<file path="src/rtl/sys_defs.sv">
// Shared AURA memory-interface types and constants used by the output store unit.
package sys_defs;

    localparam int unsigned ADDR_W  = 32;
    localparam int unsigned BLOCK_W = 64;
    localparam int unsigned TAG_W   = 4;
    localparam int unsigned CMD_W   = 2;

    typedef logic [ADDR_W-1:0]  ADDR;
    typedef logic [BLOCK_W-1:0] MEM_BLOCK;
    typedef logic [TAG_W-1:0]   MEM_TAG;

    typedef enum logic [CMD_W-1:0] {
        MEM_NONE  = 2'h0,
        MEM_LOAD  = 2'h1,
        MEM_STORE = 2'h2
    } MEM_COMMAND;

    localparam ADDR O_BASE = 32'h0002_0000;

    typedef enum logic [1:0] {
        O_IDLE = 2'h0,
        O_RUN  = 2'h1,
        O_DONE = 2'h2
    } O_STORE_STATE;

    // One memory request as seen on the proc2mem bus.
    typedef struct packed {
        MEM_COMMAND command;
        ADDR        addr;
        MEM_BLOCK   data;
    } mem_req_t;

endpackage

</file>
<file path="src/rtl/o_store_fifo.sv">
// Synchronous FIFO with registered occupancy; no push-to-head bypass.
module o_store_fifo #(
    parameter int unsigned DEPTH = 4,
    parameter int unsigned WIDTH = 64
) (
    input  logic             clock,
    input  logic             reset,
    input  logic             push,
    input  logic [WIDTH-1:0] push_data,
    input  logic             pop,
    output logic [WIDTH-1:0] head,
    output logic             full,
    output logic             empty
);

    localparam int unsigned PTR_W = $clog2(DEPTH);
    localparam int unsigned CNT_W = PTR_W + 1;

    logic [WIDTH-1:0] mem_q [DEPTH];
    logic [WIDTH-1:0] mem_d [DEPTH];
    logic [PTR_W-1:0] wr_q, wr_d, rd_q, rd_d;
    logic [CNT_W-1:0] cnt_q, cnt_d;
    logic             do_push, do_pop;

    assign full    = (cnt_q == CNT_W'(DEPTH));
    assign empty   = (cnt_q == '0);
    assign do_push = push && !full;
    assign do_pop  = pop && !empty;
    assign head    = mem_q[rd_q];

    always_comb begin
        mem_d = mem_q;
        wr_d  = wr_q;
        rd_d  = rd_q;
        if (do_push) begin
            mem_d[wr_q] = push_data;
            wr_d        = wr_q + PTR_W'(1);
        end
        if (do_pop) begin
            rd_d = rd_q + PTR_W'(1);
        end
        cnt_d = cnt_q + CNT_W'(do_push) - CNT_W'(do_pop);
    end

    always_ff @(posedge clock) begin
        if (reset) begin
            mem_q <= '{default: '0};
            wr_q  <= '0;
            rd_q  <= '0;
            cnt_q <= '0;
        end else begin
            mem_q <= mem_d;
            wr_q  <= wr_d;
            rd_q  <= rd_d;
            cnt_q <= cnt_d;
        end
    end

endmodule

</file>
<file path="src/rtl/o_store_unit.sv">
// Output writeback engine: buffers O rows and stores them to BASE_ADDR with tag-0 retry.
// Optional accumulator of accepted store data enabled by O_STORE_CHECKSUM_EN.
module o_store_unit
    import sys_defs::*;
#(
    parameter int unsigned NUM_LINES  = 512,
    parameter int unsigned FIFO_DEPTH = 4,
    parameter ADDR         BASE_ADDR  = O_BASE
) (
    input  logic               clock,
    input  logic               reset,
    input  logic               start,
    input  logic               o_valid,
    input  logic [BLOCK_W-1:0] o_data,
    output logic               o_ready,
    output logic [CMD_W-1:0]   proc2mem_command,
    output logic [ADDR_W-1:0]  proc2mem_addr,
    output logic [BLOCK_W-1:0] proc2mem_data,
    input  logic [TAG_W-1:0]   mem2proc_transaction_tag,
    output logic               done,
    output logic [BLOCK_W-1:0] checksum
);

    localparam int unsigned LINE_W = $clog2(NUM_LINES) + 1;

    O_STORE_STATE      state_q, state_d;
    logic [LINE_W-1:0] line_idx_q, line_idx_d;
    logic [LINE_W-1:0] push_cnt_q, push_cnt_d;
    logic              done_q, done_d;

    logic              fifo_full, fifo_empty;
    MEM_BLOCK          fifo_head;
    logic              push, issue, accept, arm;
    mem_req_t          req;

    // Ready and issue decode registered state only; the tag never reaches o_ready.
    assign o_ready = (state_q == O_RUN) && !fifo_full && (push_cnt_q < LINE_W'(NUM_LINES));
    assign push    = o_valid && o_ready;
    assign issue   = (state_q == O_RUN) && !fifo_empty;
    assign accept  = issue && (mem2proc_transaction_tag != '0);
    assign arm     = start && (state_q != O_RUN);

    o_store_fifo #(
        .DEPTH (FIFO_DEPTH),
        .WIDTH (BLOCK_W)
    ) u_fifo (
        .clock     (clock),
        .reset     (reset),
        .push      (push),
        .push_data (o_data),
        .pop       (accept),
        .head      (fifo_head),
        .full      (fifo_full),
        .empty     (fifo_empty)
    );

    always_comb begin
        req = '{command: MEM_NONE, addr: '0, data: '0};
        if (issue) begin
            req.command = MEM_STORE;
            req.addr    = BASE_ADDR + (ADDR_W'(line_idx_q) << 3);
            req.data    = fifo_head;
        end
    end

    assign proc2mem_command = req.command;
    assign proc2mem_addr    = req.addr;
    assign proc2mem_data    = req.data;
    assign done             = done_q;

    always_comb begin
        state_d    = state_q;
        line_idx_d = line_idx_q;
        push_cnt_d = push_cnt_q;
        done_d     = done_q;
        case (state_q)
            O_IDLE, O_DONE: begin
                if (start) begin
                    state_d    = O_RUN;
                    line_idx_d = '0;
                    push_cnt_d = '0;
                    done_d     = 1'b0;
                end
            end
            O_RUN: begin
                if (push) begin
                    push_cnt_d = push_cnt_q + LINE_W'(1);
                end
                if (accept) begin
                    line_idx_d = line_idx_q + LINE_W'(1);
                    if (line_idx_q == LINE_W'(NUM_LINES - 1)) begin
                        state_d = O_DONE;
                        done_d  = 1'b1;
                    end
                end
            end
            default: state_d = O_IDLE;
        endcase
    end

    always_ff @(posedge clock) begin
        if (reset) begin
            state_q    <= O_IDLE;
            line_idx_q <= '0;
            push_cnt_q <= '0;
            done_q     <= 1'b0;
        end else begin
            state_q    <= state_d;
            line_idx_q <= line_idx_d;
            push_cnt_q <= push_cnt_d;
            done_q     <= done_d;
        end
    end

`ifdef O_STORE_CHECKSUM_EN
    MEM_BLOCK checksum_q, checksum_d;

    always_comb begin
        checksum_d = checksum_q;
        if (arm) begin
            checksum_d = '0;
        end else if (accept) begin
            checksum_d = checksum_q ^ req.data;
        end
    end

    always_ff @(posedge clock) begin
        if (reset) begin
            checksum_q <= '0;
        end else begin
            checksum_q <= checksum_d;
        end
    end

    assign checksum = checksum_q;
`else
    logic unused_arm;
    assign unused_arm = arm;
    assign checksum   = '0;
`endif

endmodule
</file>
<file path="config.mk">
export PLATFORM = asap7
export DESIGN_NAME = o_store_unit
export DESIGN_NICKNAME = d
export VERILOG_FILES = /design/src/rtl/sys_defs.sv /design/src/rtl/o_store_fifo.sv /design/src/rtl/o_store_unit.sv
export SDC_FILE = /design/constraint.sdc
export NUM_CORES = 1
export LEC_CHECK = 0
export BUFFER_PORTS_ARGS = -buffer_cell BUFx2_ASAP7_75t_R
export CELL_PAD_IN_SITES_DETAIL_PLACEMENT = 1
export CELL_PAD_IN_SITES_GLOBAL_PLACEMENT = 2
export CORE_MARGIN = 1
export CORE_UTILIZATION = 38
export CORNER = WC
export DETAILED_ROUTE_END_ITERATION = 12
export PLACE_DENSITY_LB_ADDON = 0.1
export RECOVER_POWER = 50
export SYNTH_ARGS = -nofsm -noshare
export SYNTH_HDL_FRONTEND = slang
export SYNTH_SLANG_ARGS = --single-unit
export TNS_END_PERCENT = 20
</file>
<file path="constraint.sdc">
# times in ps, capacitances in fF
create_clock -name clock -period 825 [get_ports clock]
set_clock_uncertainty 15 [all_clocks]
set_input_delay 247.5 -clock clock [delete_from_list [all_inputs] [get_ports clock]]
set_output_delay 247.5 -clock clock [all_outputs]
set_load 5 [all_outputs]
</file>
# After elaboration in Yosys (flattened, before gate mapping)
# Index checks and enable logic that the tools add are counted.
word_totals:
  register_bits: 286
  in_bits: 72
  out_inout_bits: 164
op_classes:
  addsub: 7
  magnitude_cmp: 4
  n_eq_ne: 8
  n_mux: 20
  bitwise: 2
  reduce_logical: 19
ops:
  columns: ["operator", "count"]
  rows:
  - ["$bwmux W256", 1]
  - ["$mux W64", 3]
  - ["$bmux W64 S2", 1]
  - ["$demux W64 S2", 1]
  - ["$mux W98", 1]
  - ["$pmux W10 S2", 2]
  - ["$mux W10", 3]
  - ["$add A10 B1 Y10 const B", 2]
  - ["$add A18 B13 Y19 const A", 1]
  - ["$eq A10 B9 Y1 const B", 1]
  - ["$lt A10 B10 Y1 const B", 1]
  - ["$reduce_and A3 Y1", 3]
  - ["$logic_and A1 B1 Y1", 8]
  - ["$ge A3 B3 Y1 const B", 2]
  - ["$mux W2", 3]
  - ["$ne A2 B1 Y1 const B", 3]
  - ["$not A2 Y3", 2]
  - ["$add A2 B1 Y2 const B", 2]
  - ["$pmux W2 S2", 1]
  - ["$reduce_and A4 Y1", 1]
  - ["$reduce_bool A4 Y1", 1]
  - ["$add A3 B1 Y3", 1]
  - ["$eq A3 B3 Y1 const B", 1]
  - ["$logic_not A3 Y1", 1]
  - ["11 further kinds", 14]

# Longest topological paths before layout
# Gate-level depths: netlist (run 1).
depth:
  ltp_word: 8
  mapped_depth: 9

# Cells and area by module
# Synthesis (run 1) repeated with hierarchy kept, for this count alone.
unflattened:
  hier_cells: 1962
  area_unflattened_um2: 231.982
modules_own_cells:
  columns: ["mod", "instances", "cells_per_inst", "area_each_um2", "seq_area_each_um2"]
  rows:
  - ["o_store_fifo", 1, 1658, 201.394, 76.691]
  - ["o_store_unit", 1, 304, 30.589, 6.707]

# Worst setup path before layout (run 1)
# No wires, ideal clock.
synth_timing:
  kind: "in2reg"
  startpoint: "in mem2proc_transaction_tag[1]"
  endpoint: "reg u_fifo.cnt_q[2]"
  setup_ps: 28.1
  arrival_time_ps: 628.1
  required_time_ps: 781.9
  setup_slack_ps: 153.8
  cell_stages: 9
  path_cell_list: "OR4x1 -> AND4x1 -> BUFx2 -> BUFx2 -> NAND2x1 -> FAx1 -> XNOR2x2 -> XNOR2x2 -> AND2x2"
synth_between:
  elab_chain_cells: 4
synth_rtl:
  columns: ["item", "line", "text"]
  rows:
  - ["start, declared", "o_store_unit.sv:19", "input logic [TAG_W-1:0] mem2proc_transaction_tag,"]
  - ["$reduce_bool A4 Y1", "o_store_unit.sv:40", "assign accept = issue && (mem2proc_transaction_tag != '0);"]
  - ["$logic_and A1 B1 Y1", "o_store_unit.sv:40", null]
  - ["$logic_and A1 B1 Y1", "o_store_fifo.sv:28", "assign do_pop = pop && !empty;"]
  - ["$sub A3 B1 Y3", "o_store_fifo.sv:42", "cnt_d = cnt_q + CNT_W'(do_push) - CNT_W'(do_pop);"]
  - ["end signal, assigned", "o_store_fifo.sv:55", "cnt_q <= cnt_d;"]
  - ["end, declared", "o_store_fifo.sv:22", "logic [CNT_W-1:0] cnt_q, cnt_d;"]
# Every way passes these cells.
# A chain may end at the register's enable or synchronous reset.

# Worst setup path after layout (run 1)
layout_timing:
  startpoint: "reg u_fifo.rd_q[0]"
  endpoint: "out proc2mem_data[49]"
layout_between:
  elab_chain_cells: 5
layout_rtl:
  columns: ["item", "line", "text"]
  rows:
  - ["start, declared", "o_store_fifo.sv:21", "logic [PTR_W-1:0] wr_q, wr_d, rd_q, rd_d;"]
  - ["start signal, assigned", "o_store_fifo.sv:54", "rd_q <= rd_d;"]
  - ["$not A2 Y3 (not written as such)", "o_store_fifo.sv:29", "assign head = mem_q[rd_q];"]
  - ["$bmux W64 S2", "o_store_fifo.sv:29", null]
  - ["$mux W64 (not written as such) (2 in series)", "o_store_fifo.sv:29", null]
  - ["$mux W98", "o_store_unit.sv:59", "if (issue) begin"]
  - ["end, declared", "o_store_unit.sv:18", "output logic [BLOCK_W-1:0] proc2mem_data,"]
# Every way passes these cells. The select of a mux whose other input is x is not followed.

==> impl_metrics.tcl, run 1 <==
set metrics [dict create \
    fin_ws_ps 21.6 \
    busiest_layer "M2" \
    drtIter0Drc 237 \
    die_w_um 26.6 \
    final_nets 1762 \
    final_area_um2 219 \
    grt_use_m2_pct 19.4 \
    synth_cell_types 27 \
    finalSetupTns_ps 0 \
    criticalPathCategory "reg -> out" \
    p_leak_nw 3110 \
    cp_top_family "buffers and inverters" \
    clk_path_buf_depth 3 \
    netlist_area_um2 230 \
    wl_mm 4.83 \
    ys_seq_area_share_pct 36.2 \
    core_area_um2 597 \
    grt_max_degree 128 \
    grt_pass1_vias 13100 \
    cts_tree "done" \
    wl_per_cell_um 2.57 \
    fp-row-count 90 \
    syn_inst 1895 \
    slowest_stage "DFFHQNx3" \
    antenna_cells 0 \
    startpoint_type "register" \
    max_stage_delay_ps 129 \
    dp_slack_ps 99.9 \
    grt_util_m3_pct 15.1 \
    required_ps 563 \
    grt_pass1_wl_mm 7.22 \
    status "finished, violations left" \
    setup_violations 0 \
    vdd_ir_drop_max_v 0.00117 \
    cts_buffers 19 \
    drc 0 \
    synth-seq-cells 286 \
    detailed_place_hpwl_mm 2.99 \
    cts.clk_slew.worst_paths_ps 22 \
    crit_buf_inv 3 \
    grt_use_total_pct 7.87 \
    io-pin-count 236 \
    worstMarginPinSlew_ps 607 \
    numClockSinks 286 \
    die_h_um 26.6 \
    cp_data_arrival_time_ps 541 \
    power_density_nw_per_um2 3790 \
    crit_chain "BUFx6f -> BUFx3 -> NAND2x1 -> OA211x2 -> OA21x2 -> BUFx2" \
    hold_viol 0 \
    postRouteAntennaNets 0 \
    placed_area_um2 212 \
    port_buffers 149 \
    place.gp.congestion 0.534 \
    routed_via_density 7.56 \
    violations "max-slew violations" \
    firstDrtPassIters 3 \
    globalRouteOverflowTotal 0 \
    hp-class "reg -> reg" \
    power_w 0.000830 \
    avgSynthCellArea_um2 0.122 \
    fp.dieArea_um2 709 \
    fmax_mhz 1240 \
    insertion_delay_ps 125 \
    slew-limit-headroom_pct -89.6 \
    fin_crit_sh_pct 97.4 \
    ctsHtreeMaxLevel 1 \
    clockRootBuffer "BUFx8" \
    cp-end-kind "primary output" \
    drive_gt1_share_pct 41.6 \
    rsz0062_at_grt "false" \
    slew_viol_final 436 \
    cts_hold_buf 0 \
    grtUsagem4_pct 2.09 \
    synth_warnings 1 \
    maxCapViolCount 0 \
    area_growth_pct -4.83 \
    crit_fanout 24 \
    vias 14200 \
    start_util_pct 38.6 \
    final.min_clock_period_ps 803 \
]
## layer usage
metal / wire length, um / up-vias
M7: 0 / -
M2: 2150 / 8052
M1: - / 5491
M4: 312 / 140
M6: 0 / 0
M5: 169 / 0
M3: 2190 / 520
## stage by stage
step                      std cells  util, %  hold WS (ps)
after floorplan                1980        -          60.5
after detailed placement       1847     35.5          64.3
after global routing           1879     36.7          67.7
final                          1879     36.7          63.1
after CTS                      1879     36.8          64.5
after global placement         1847     35.5          63.0
## cells in the final DEF, fill, tap and decap left out, types with 3 or more instances in the layout
| master | netlist | routed |
|---|---|---|
| OR2x2 | 8 | 8 |
| OR4x1 | 12 | 12 |
| OR3x1 | 11 | 11 |
| AOI21x1 | 11 | 11 |
| BUFx8 | 0 | 3 |
| BUFx4f | 11 | 6 |
| AND3x1 | 8 | 8 |
| OAI21x1 | 10 | 10 |
| BUFx16f | 0 | 16 |
| OA21x2 | 67 | 67 |
| AND2x2 | 15 | 15 |
| AND4x1 | 3 | 3 |
| BUFx2 | 318 | 169 |
| AO21x1 | 12 | 12 |
| NAND2x1 | 397 | 396 |
| BUFx6f | 21 | 10 |
| DFFHQNx1 | 286 | 284 |
| OA211x2 | 390 | 390 |
| BUFx5 | 0 | 3 |
| NOR2x1 | 11 | 11 |
| INVx1 | 145 | 143 |
| XNOR2x2 | 8 | 8 |
| TIELOx1 | 1 | 86 |
## power breakdown
group | leakage, nW | switching [W] | internal (W)
Sequential | 730 | 0.0000126 | 0.000348
Combinational | 2220 | 0.000114 | 0.0000926
Clock | 156 | 0.000116 | 0.000144
## final timing paths
check	slack (ps)	depth (start not counted)	end	from
min	63	1	push_cnt_q[9]$_SDFFE_PP0P_	push_cnt_q[9]$_SDFFE_PP0P_
max reg2reg	176	5	u_fifo.mem_q[227]$_SDFFE_PP0P_	u_fifo.cnt_q[2]$_SDFF_PP0_
min reg2reg	63	1	push_cnt_q[9]$_SDFFE_PP0P_	push_cnt_q[9]$_SDFFE_PP0P_
max	22	6	proc2mem_data[49]	u_fifo.rd_q[0]$_SDFFE_PP0P_
## area by class of cell
type | count | area (um^2)
fillers | 3472 | 378
tie cells | 86 | 3.76
multi-input cells | 968 | 98.8
flip-flops and latches | 286 | 83.4
repair buffers | 181 | 14.1
inverters | 147 | 6.53
well taps | 180 | 5.25
clock buffers | 31 | 7.42
## state kept, by name, summed over array words and instances (netlist names)
signal / flops
u_fifo.cnt_q: 3
u_fifo.rd_q: 2
done: 1
u_fifo.wr_q: 2
state_q: 2
u_fifo.mem_q: 256
push_cnt_q: 10
line_idx_q: 10
## worst register-to-register path, stage delays in order (launching register included)
cell and delay, ps:
DFFHQNx1 99, INVx1 23, AND3x1 74, OR4x1 71, BUFx2 212, OA211x2 126
## what timing repair did
item | in CTS | in global routing
gates cloned | 0 | 0
resized for setup | 2 | 3
setup buffers | 1 | 0
setup endpoints to repair | 57 | 22
## cells in the mapped netlist
| library cell | instances | share of area, % |
|---|---|---|
| OA211x2 | 390 | 20 |
| BUFx2 | 318 | 10 |
| NOR2x1 | 11 | 0.42 |
| OR2x2 | 8 | 0.30 |
| NAND2x1 | 397 | 15 |
| BUFx4f | 11 | 0.56 |
| NAND3x1 | 1 | 0.070 |
| AO32x1 | 1 | 0.051 |
| OR3x1 | 11 | 0.42 |
| AO21x1 | 12 | 0.46 |
| OR5x1 | 2 | 0.10 |
| AND3x1 | 8 | 0.30 |
| OA21x2 | 67 | 3.0 |
| XNOR2x2 | 8 | 0.56 |
| OR4x1 | 12 | 0.53 |
| DFFHQNx1 | 286 | 36 |
| OAI21x1 | 10 | 0.51 |
| TIELOx1 | 1 | 0.019 |
| BUFx3 | 133 | 5.0 |
| INVx1 | 145 | 2.8 |
| INVx2 | 2 | 0.051 |
| AND4x1 | 3 | 0.13 |
| BUFx12f | 10 | 1.1 |
| BUFx6f | 21 | 1.3 |
| AOI21x1 | 11 | 0.56 |
| FAx1 | 1 | 0.089 |
| AND2x2 | 15 | 0.57 |
## kinds of logic after synthesis
group           after synthesis  synth area share [%]
flops                       286                  36.2
fa+ha+maj                     1                0.0886
simple gates                468                  17.9
compound gates              491                  24.3
buf+inv                     640                  20.9
xor+xnor                      8                 0.557
other cells                   1                0.0190
Note: power is estimated with default switching activity, not from simulation.
==> inputs of run 2 (changes only) <==
Settings changed: CORE_UTILIZATION 38 to 37, SYNTH_HIERARCHICAL set to 1, SYNTH_MINIMUM_KEEP_SIZE set to 0.
==> run 2 against run 1 <==
  * The flow still finishes with violations (max-slew violations)
  * First-iteration DRC count up 48%
  * Die area up 3.1%
  * Non-clock buffer count up 25
  * Worst setup slack worse by 0.82 ps
  * Maximum frequency down 0.10%
  * Sequential share of layout area down 1.1 points
  * Critical path depth down 1
  * Routed wire length up 5.6%
  * Global-route usage up 0.26 points
  * Synthesized area up 0.68%
  * Via count up 3.6%
  * Register-to-register slack worse by 100 ps
  * Critical endpoint is now proc2mem_data[33]
==> impl_metrics.tcl, run 2 <==
set metrics [dict create \
    largest_reg_flops 256 \
    detailed_place_hpwl_mm 3.23 \
    globalRouteOverflowTotal 0 \
    slew_viol_final 69 \
    grt_use_total_pct 8.13 \
    routed_via_density 7.44 \
    max_stage_delay_ps 149 \
    vdd_ir_drop_max_v 0.00144 \
    startpoint_type "register" \
    biggestRegsByFlops "u_fifo/mem_q x256, line_idx_q x10, push_cnt_q x10" \
    die_h_um 27.0 \
    fmax_mhz 1240 \
    synth_cell_types 33 \
    vias 14700 \
    cp_top_family "flip-flops" \
    clk_path_buf_depth 3 \
    holdWs_ps 69.5 \
    criticalPathCategory "reg -> out" \
    internal-power_w 0.000510 \
    synth_top_area_share_pct 35.9 \
    fp-row-count 92 \
    final_util_pct 36.4 \
    synthAdderAreaFrac_pct 0.0880 \
    syn_inst 1962 \
    worstReg2RegStart "u_fifo/cnt_q[1]$_SDFF_PP0_" \
    clockRootBuffer "BUFx8" \
    hold_end "push_cnt_q[9]$_SDFFE_PP0P_" \
    start_util_pct 37.4 \
    ys_async_sr_fraction_pct 0 \
    synth_xor_area_share_pct 0.622 \
    power_frac_comb_pct 10.5 \
    dp_slack_ps 74.6 \
    power_w 0.000674 \
    wl_per_cell_um 2.58 \
    io-pin-count 236 \
    crit_chain "BUFx5 -> OA211x2 -> AO21x1 -> AND2x2 -> BUFx2" \
    cts_tree "done" \
    core_area_um2 621 \
    final_nets 1853 \
    antenna_cells 0 \
    switching_share_pct 23.9 \
    firstDrtPassIters 3 \
    postRouteAntennaNets 0 \
    hold_depth 1 \
    worstMarginPinSlew_ps 337 \
    p_switching_w 0.000161 \
    synth-seq-cells 286 \
    cts_buffers 19 \
    grt_max_degree 76 \
    slowest_stage "DFFHQNx3" \
    power_density_nw_per_um2 2980 \
    synth_comb_area_leader "compound AO/OA/AOI/OAI gates" \
    p_leak_nw 3340 \
    cp_data_arrival_time_ps 542 \
    crit_fanout 30 \
    setup_violations 0 \
    hp-start "push_cnt_q[9]$_SDFFE_PP0P_" \
    hold_viol 0 \
    grt_pass1_vias 14200 \
    ys_seq_area_share_pct 35.9 \
    regMostFlops "u_fifo/mem_q" \
    ctsHtreeMaxLevel 1 \
    wl_mm 5.10 \
    drtIter0Drc 350 \
    synth-compound-area-share_pct 25.7 \
    crit_buf_inv 2 \
    fin_crit_sh_pct 97.5 \
    synth.most_common_cell "BUFx2" \
    violations "max-slew violations" \
    insertion_delay_ps 125 \
    maxCapViolCount 0 \
    cts_hold_buf 0 \
    fp.dieArea_um2 731 \
    final_common_cell "NAND2x1" \
    synthTopCellsByArea "DFFHQNx1 (36%), OA211x2 (16%), BUFx2 (13%), NAND2x1 (13%), AO21x1 (5.2%)" \
    area_growth_pct -2.52 \
    grt_pass1_wl_mm 7.75 \
    required_ps 563 \
    cp-end-kind "primary output" \
    cts.clk_slew.worst_paths_ps 22 \
    yosysTopAreaCell "DFFHQNx1" \
    fillers 3673 \
    port_buffers 149 \
    clockPowerShare_pct 38.7 \
    rrSetupSlack_ps 75 \
    r2r_end "u_fifo/mem_q[37]$_SDFFE_PP0P_" \
    slew-limit-headroom_pct -5.46 \
    drive_gt1_share_pct 41.3 \
    mostFrequentLayoutCells "NAND2x1 (332), OA211x2 (326), DFFHQNx1 (281), BUFx2 (181), INVx1 (147)" \
    rsz0062_at_grt "true" \
    synth_warnings 33 \
    drc 0 \
    synthFlopType "DFFHQNx1" \
    avgSynthCellArea_um2 0.118 \
    status "finished, violations left" \
    place.gp.congestion 0.525 \
    die_w_um 27.0 \
    pwr-share-seq_pct 50.8 \
    synth_simple_gate_area_share_pct 17.9 \
    synth_common_cells "BUFx2 (411), NAND2x1 (332), OA211x2 (326), DFFHQNx1 (286), INVx1 (148)" \
    finalSetupTns_ps 0 \
    r2r_cells 10 \
    netlist_area_um2 232 \
    numClockSinks 286 \
    fin_ws_ps 20.7 \
    final.min_clock_period_ps 804 \
    hp-class "reg -> reg" \
]
## run 2: cell types whose count changed after synthesis, sizes merged, moves of 7 or more
cell,before,now
AO21,12,137
NOR2,11,18
AND2,15,78
OA211,390,326
NAND2,397,332
OR4,12,4
## run 2: worst max-delay path by stage
stage,from,endpoint,slack [ps],depth (start not counted)
after floorplan,o_valid,u_fifo/mem_q[218]$_SDFFE_PP0P_,119,11
after global placement,o_valid,u_fifo/mem_q[226]$_SDFFE_PP0P_,80,10
after detailed placement,o_valid,u_fifo/mem_q[226]$_SDFFE_PP0P_,75,10
after CTS,u_fifo/cnt_q[1]$_SDFF_PP0_,proc2mem_data[1],1,6
after global routing,u_fifo/rd_q[0]$_SDFFE_PP0P_,proc2mem_data[33],-4,6
final,u_fifo/rd_q[0]$_SDFFE_PP0P_,proc2mem_data[33],21,5
## run 2: layer usage
layer,routed length [um],GRT usage [%]
M5,149,1.47
M6,0,0
M7,0,0
M3,2400,16.5
M4,285,1.88
M2,2260,19.6
## run 2: repair_timing
item	CTS	global route
resized for setup	9	3
setup buffers	1	8
endpoints found under the setup margin	65	60
## run 2: through the flow
| stage | instances | cell area [um^2] |
|---|---|---|
| 2_1_floorplan | 2047 | 236 |
| 3_3_place_gp | 1934 | 218 |
| 3_5_place_dp | 1934 | 218 |
| 4_1_cts | 1968 | 226 |
| 5_1_grt | 1976 | 226 |
| 6_report | 1976 | 226 |
## run 2: power by group through the flow
stage	logic (W)	registers, W	clock network, W
after floorplan	0.0000709	0.000352	0
after global placement	0.0000705	0.000354	0
after detailed placement	0.0000708	0.000353	0
after CTS	0.0000711	0.000343	0.000267
after global routing	0.0000747	0.000343	0.000276
final	0.0000706	0.000343	0.000261
## run 2: logic make-up (layout without fill, tap and decap cells)
logic type / count (synthesis) / after routing
DFF: 286 / 286
and+or+nand+nor: 469 / 469
other: 1 / 86
xor gates and xnor gates: 9 / 9
buffers and inverters: 645 / 390
adders and majority gates: 1 / 1
AOI/OAI and AO/OA: 551 / 551
## run 2: area by class of cell
class,instances,area (um^2),area share [%]
clock buffer,31,7.38,3.26
clock inverter,2,0.146,0.0645
inverter,151,6.72,2.97
multi-input combinational,1030,103,45.4
sequential,286,83.5,36.9
tap,184,5.37,2.37
tie,86,3.76,1.66
timing repair buffer,206,16.5,7.32
==> inputs of run 3 (changes only) <==
Settings changed: CELL_PAD_IN_SITES_DETAIL_PLACEMENT 1 to 0, CELL_PAD_IN_SITES_GLOBAL_PLACEMENT 2 to 1, CORE_UTILIZATION 37 to 40.
==> run 3 against run 2 <==
  * The run still ends with max-slew violations unresolved
  * Hold slack got worse by 0.27 ps
  * Combinational power decreased by 1%
  * Largest power group unchanged
  * Cell area decreased by 1.2%
  * Sequential share of layout area increased by 0.43 points
  * Routed wire length decreased by 6.9%
  * Global-route usage about the same
==> impl_metrics.tcl, run 3 (synthesis results as in run 2) <==
set metrics [dict create \
    status "finished, violations left" \
    violations "max-slew violations" \
    grt_max_degree 73 \
    switching_share_pct 24.0 \
    biggestRegsByFlops "u_fifo/mem_q x256, line_idx_q x10, push_cnt_q x10" \
    wl_m3_mm 2.20 \
    m2Wirelength_mm 2.08 \
    port_buffers 149 \
    slew-limit-headroom_pct -0.211 \
    slowest_stage "DFFHQNx3" \
    fp-row-count 88 \
    crit_chain "BUFx5 -> OA211x2 -> AO21x1 -> AND2x2 -> BUFx2" \
    finalSetupTns_ps 0 \
    cts.clk_slew.worst_paths_ps 22 \
    drtIter0Drc 362 \
    required_ps 563 \
    largest_reg_flops 256 \
    crit_fanout 55 \
    worstMarginPinSlew_ps 321 \
    hold_viol 0 \
    max_stage_delay_ps 129 \
    regMostFlops "u_fifo/mem_q" \
    cp_data_arrival_time_ps 556 \
    p_leak_nw 3280 \
    cts_buffers 19 \
    power_density_nw_per_um2 2950 \
    regArea_um2 83.5 \
    drc 0 \
    fillers 2859 \
    internal-power_w 0.000498 \
    routed_via_density 7.43 \
    mostFrequentLayoutCells "NAND2x1 (332), OA211x2 (326), DFFHQNx1 (282), BUFx2 (169), INVx1 (147)" \
    fp.dieArea_um2 680 \
    rrSetupSlack_ps 72 \
    grt_use_total_pct 8.11 \
    final.min_clock_period_ps 819 \
    hp-class "reg -> reg" \
    fin_ws_ps 6.47 \
    cp-end-kind "primary output" \
    pwr-share-seq_pct 52.0 \
    m4WireLength_um 315 \
    drive_gt1_share_pct 40.6 \
    power_frac_comb_pct 10.6 \
    clockRootBuffer "BUFx8" \
    io-pin-count 236 \
    dp_slack_ps 68.6 \
    final_nets 1836 \
    maxCapViolCount 0 \
    slew_viol_final 11 \
    clockPowerShare_pct 37.4 \
    crit_buf_inv 2 \
    vias 14500 \
    globalRouteOverflowTotal 0 \
    firstDrtPassIters 6 \
    die_h_um 26.1 \
    routed.top_layer "M6" \
    place.gp.congestion 0.532 \
    start_util_pct 40.6 \
    insertion_delay_ps 126 \
    fmax_mhz 1220 \
    antenna_cells 0 \
    clk_path_buf_depth 3 \
    grt_pass1_vias 13300 \
    wl_per_cell_um 2.43 \
    startpoint_type "register" \
    grt_pass1_wl_mm 7.16 \
    final_common_cell "NAND2x1" \
    vdd_ir_drop_max_v 0.00120 \
    postRouteAntennaNets 0 \
    area_growth_pct -3.66 \
    setup_violations 0 \
    core_area_um2 571 \
    criticalPathCategory "reg -> out" \
    multi_input_area_um2 103 \
    cts_tree "done" \
    rsz0062_at_grt "true" \
    wl_mm 4.74 \
    ctsHtreeMaxLevel 1 \
    numClockSinks 286 \
    fin_crit_sh_pct 99.2 \
    cp_top_family "buffers and inverters" \
    detailed_place_hpwl_mm 2.94 \
    p_switching_w 0.000158 \
    die_w_um 26.1 \
]
[run 3: changes by cell type in the layout (fill, tap and decap cells not counted), moves of 3 or more]
| cell | before | now |
|---|---|---|
| BUFx6f | 14 | 8 |
| BUFx4f | 9 | 6 |
| BUFx3 | 5 | 10 |
| BUFx2 | 181 | 169 |
[run 3: stage by stage]
step	std cells	utilization (%)	power (W)	cell area [um^2]	hold WS [ps]
after detailed placement	1915	38.0	0.000422	217	69.5
after floorplan	2047	-	0.000423	236	65.7
after global routing	1949	39.1	0.000677	223	73.2
final	1949	39.1	0.000659	223	69.3
after global placement	1915	38.0	0.000422	217	68.2
after CTS	1947	39.2	0.000664	224	70.0
[run 3: power groups by stage]
stage	sequential, W	combinational (W)	clock (W)
after floorplan	0.000352	0.0000709	0
after global placement	0.000353	0.0000693	0
after detailed placement	0.000353	0.0000692	0
after CTS	0.000343	0.0000696	0.000251
after global routing	0.000343	0.0000738	0.000261
final	0.000343	0.0000698	0.000246
[run 3: worst reg2reg max path: stages (launching register included)]
cell,delay (ps)
DFFHQNx2,93
BUFx2,51
AND2x2,43
AND2x2,40
OR5x1,99
INVx1,67
NAND2x1,26
AO211x2,66
BUFx2,126
NAND2x1,52
OA211x2,46
[run 3: what timing repair did]
item | in CTS | in global routing
setup buffers | 1 | 2
gates resized for setup | 6 | 0
hold buffers | 0 | 0
endpoints found under the setup margin | 61 | 56
[run 3: per-layer routing]
layer,track usage (%),vias up
M1,-,5691
M2,19.9,7966
M3,16.1,658
M4,1.92,159
M5,1.55,2
M6,0,0
M7,0,-
[run 3: layout make-up]
type                    instances  area share, %
clock buffers                  29           3.03
clock inverters                 2         0.0652
inverters                     151           3.02
multi-input cells            1030           46.0
flip-flops and latches        286           37.4
well taps                     176           2.30
tie cells                      86           1.68
repair buffers                189           6.58
[run 3: worst paths after layout]
kind	startpoint	endpoint	cells after the start
worst max-delay path	u_fifo/rd_q[0]$_SDFFE_PP0P_	proc2mem_data[63]	5
worst min-delay path	push_cnt_q[9]$_SDFFE_PP0P_	push_cnt_q[9]$_SDFFE_PP0P_	1
worst max register to register	u_fifo/cnt_q[1]$_SDFF_PP0_	u_fifo/mem_q[81]$_SDFFE_PP0P_	10
worst min register to register	push_cnt_q[9]$_SDFFE_PP0P_	push_cnt_q[9]$_SDFFE_PP0P_	1
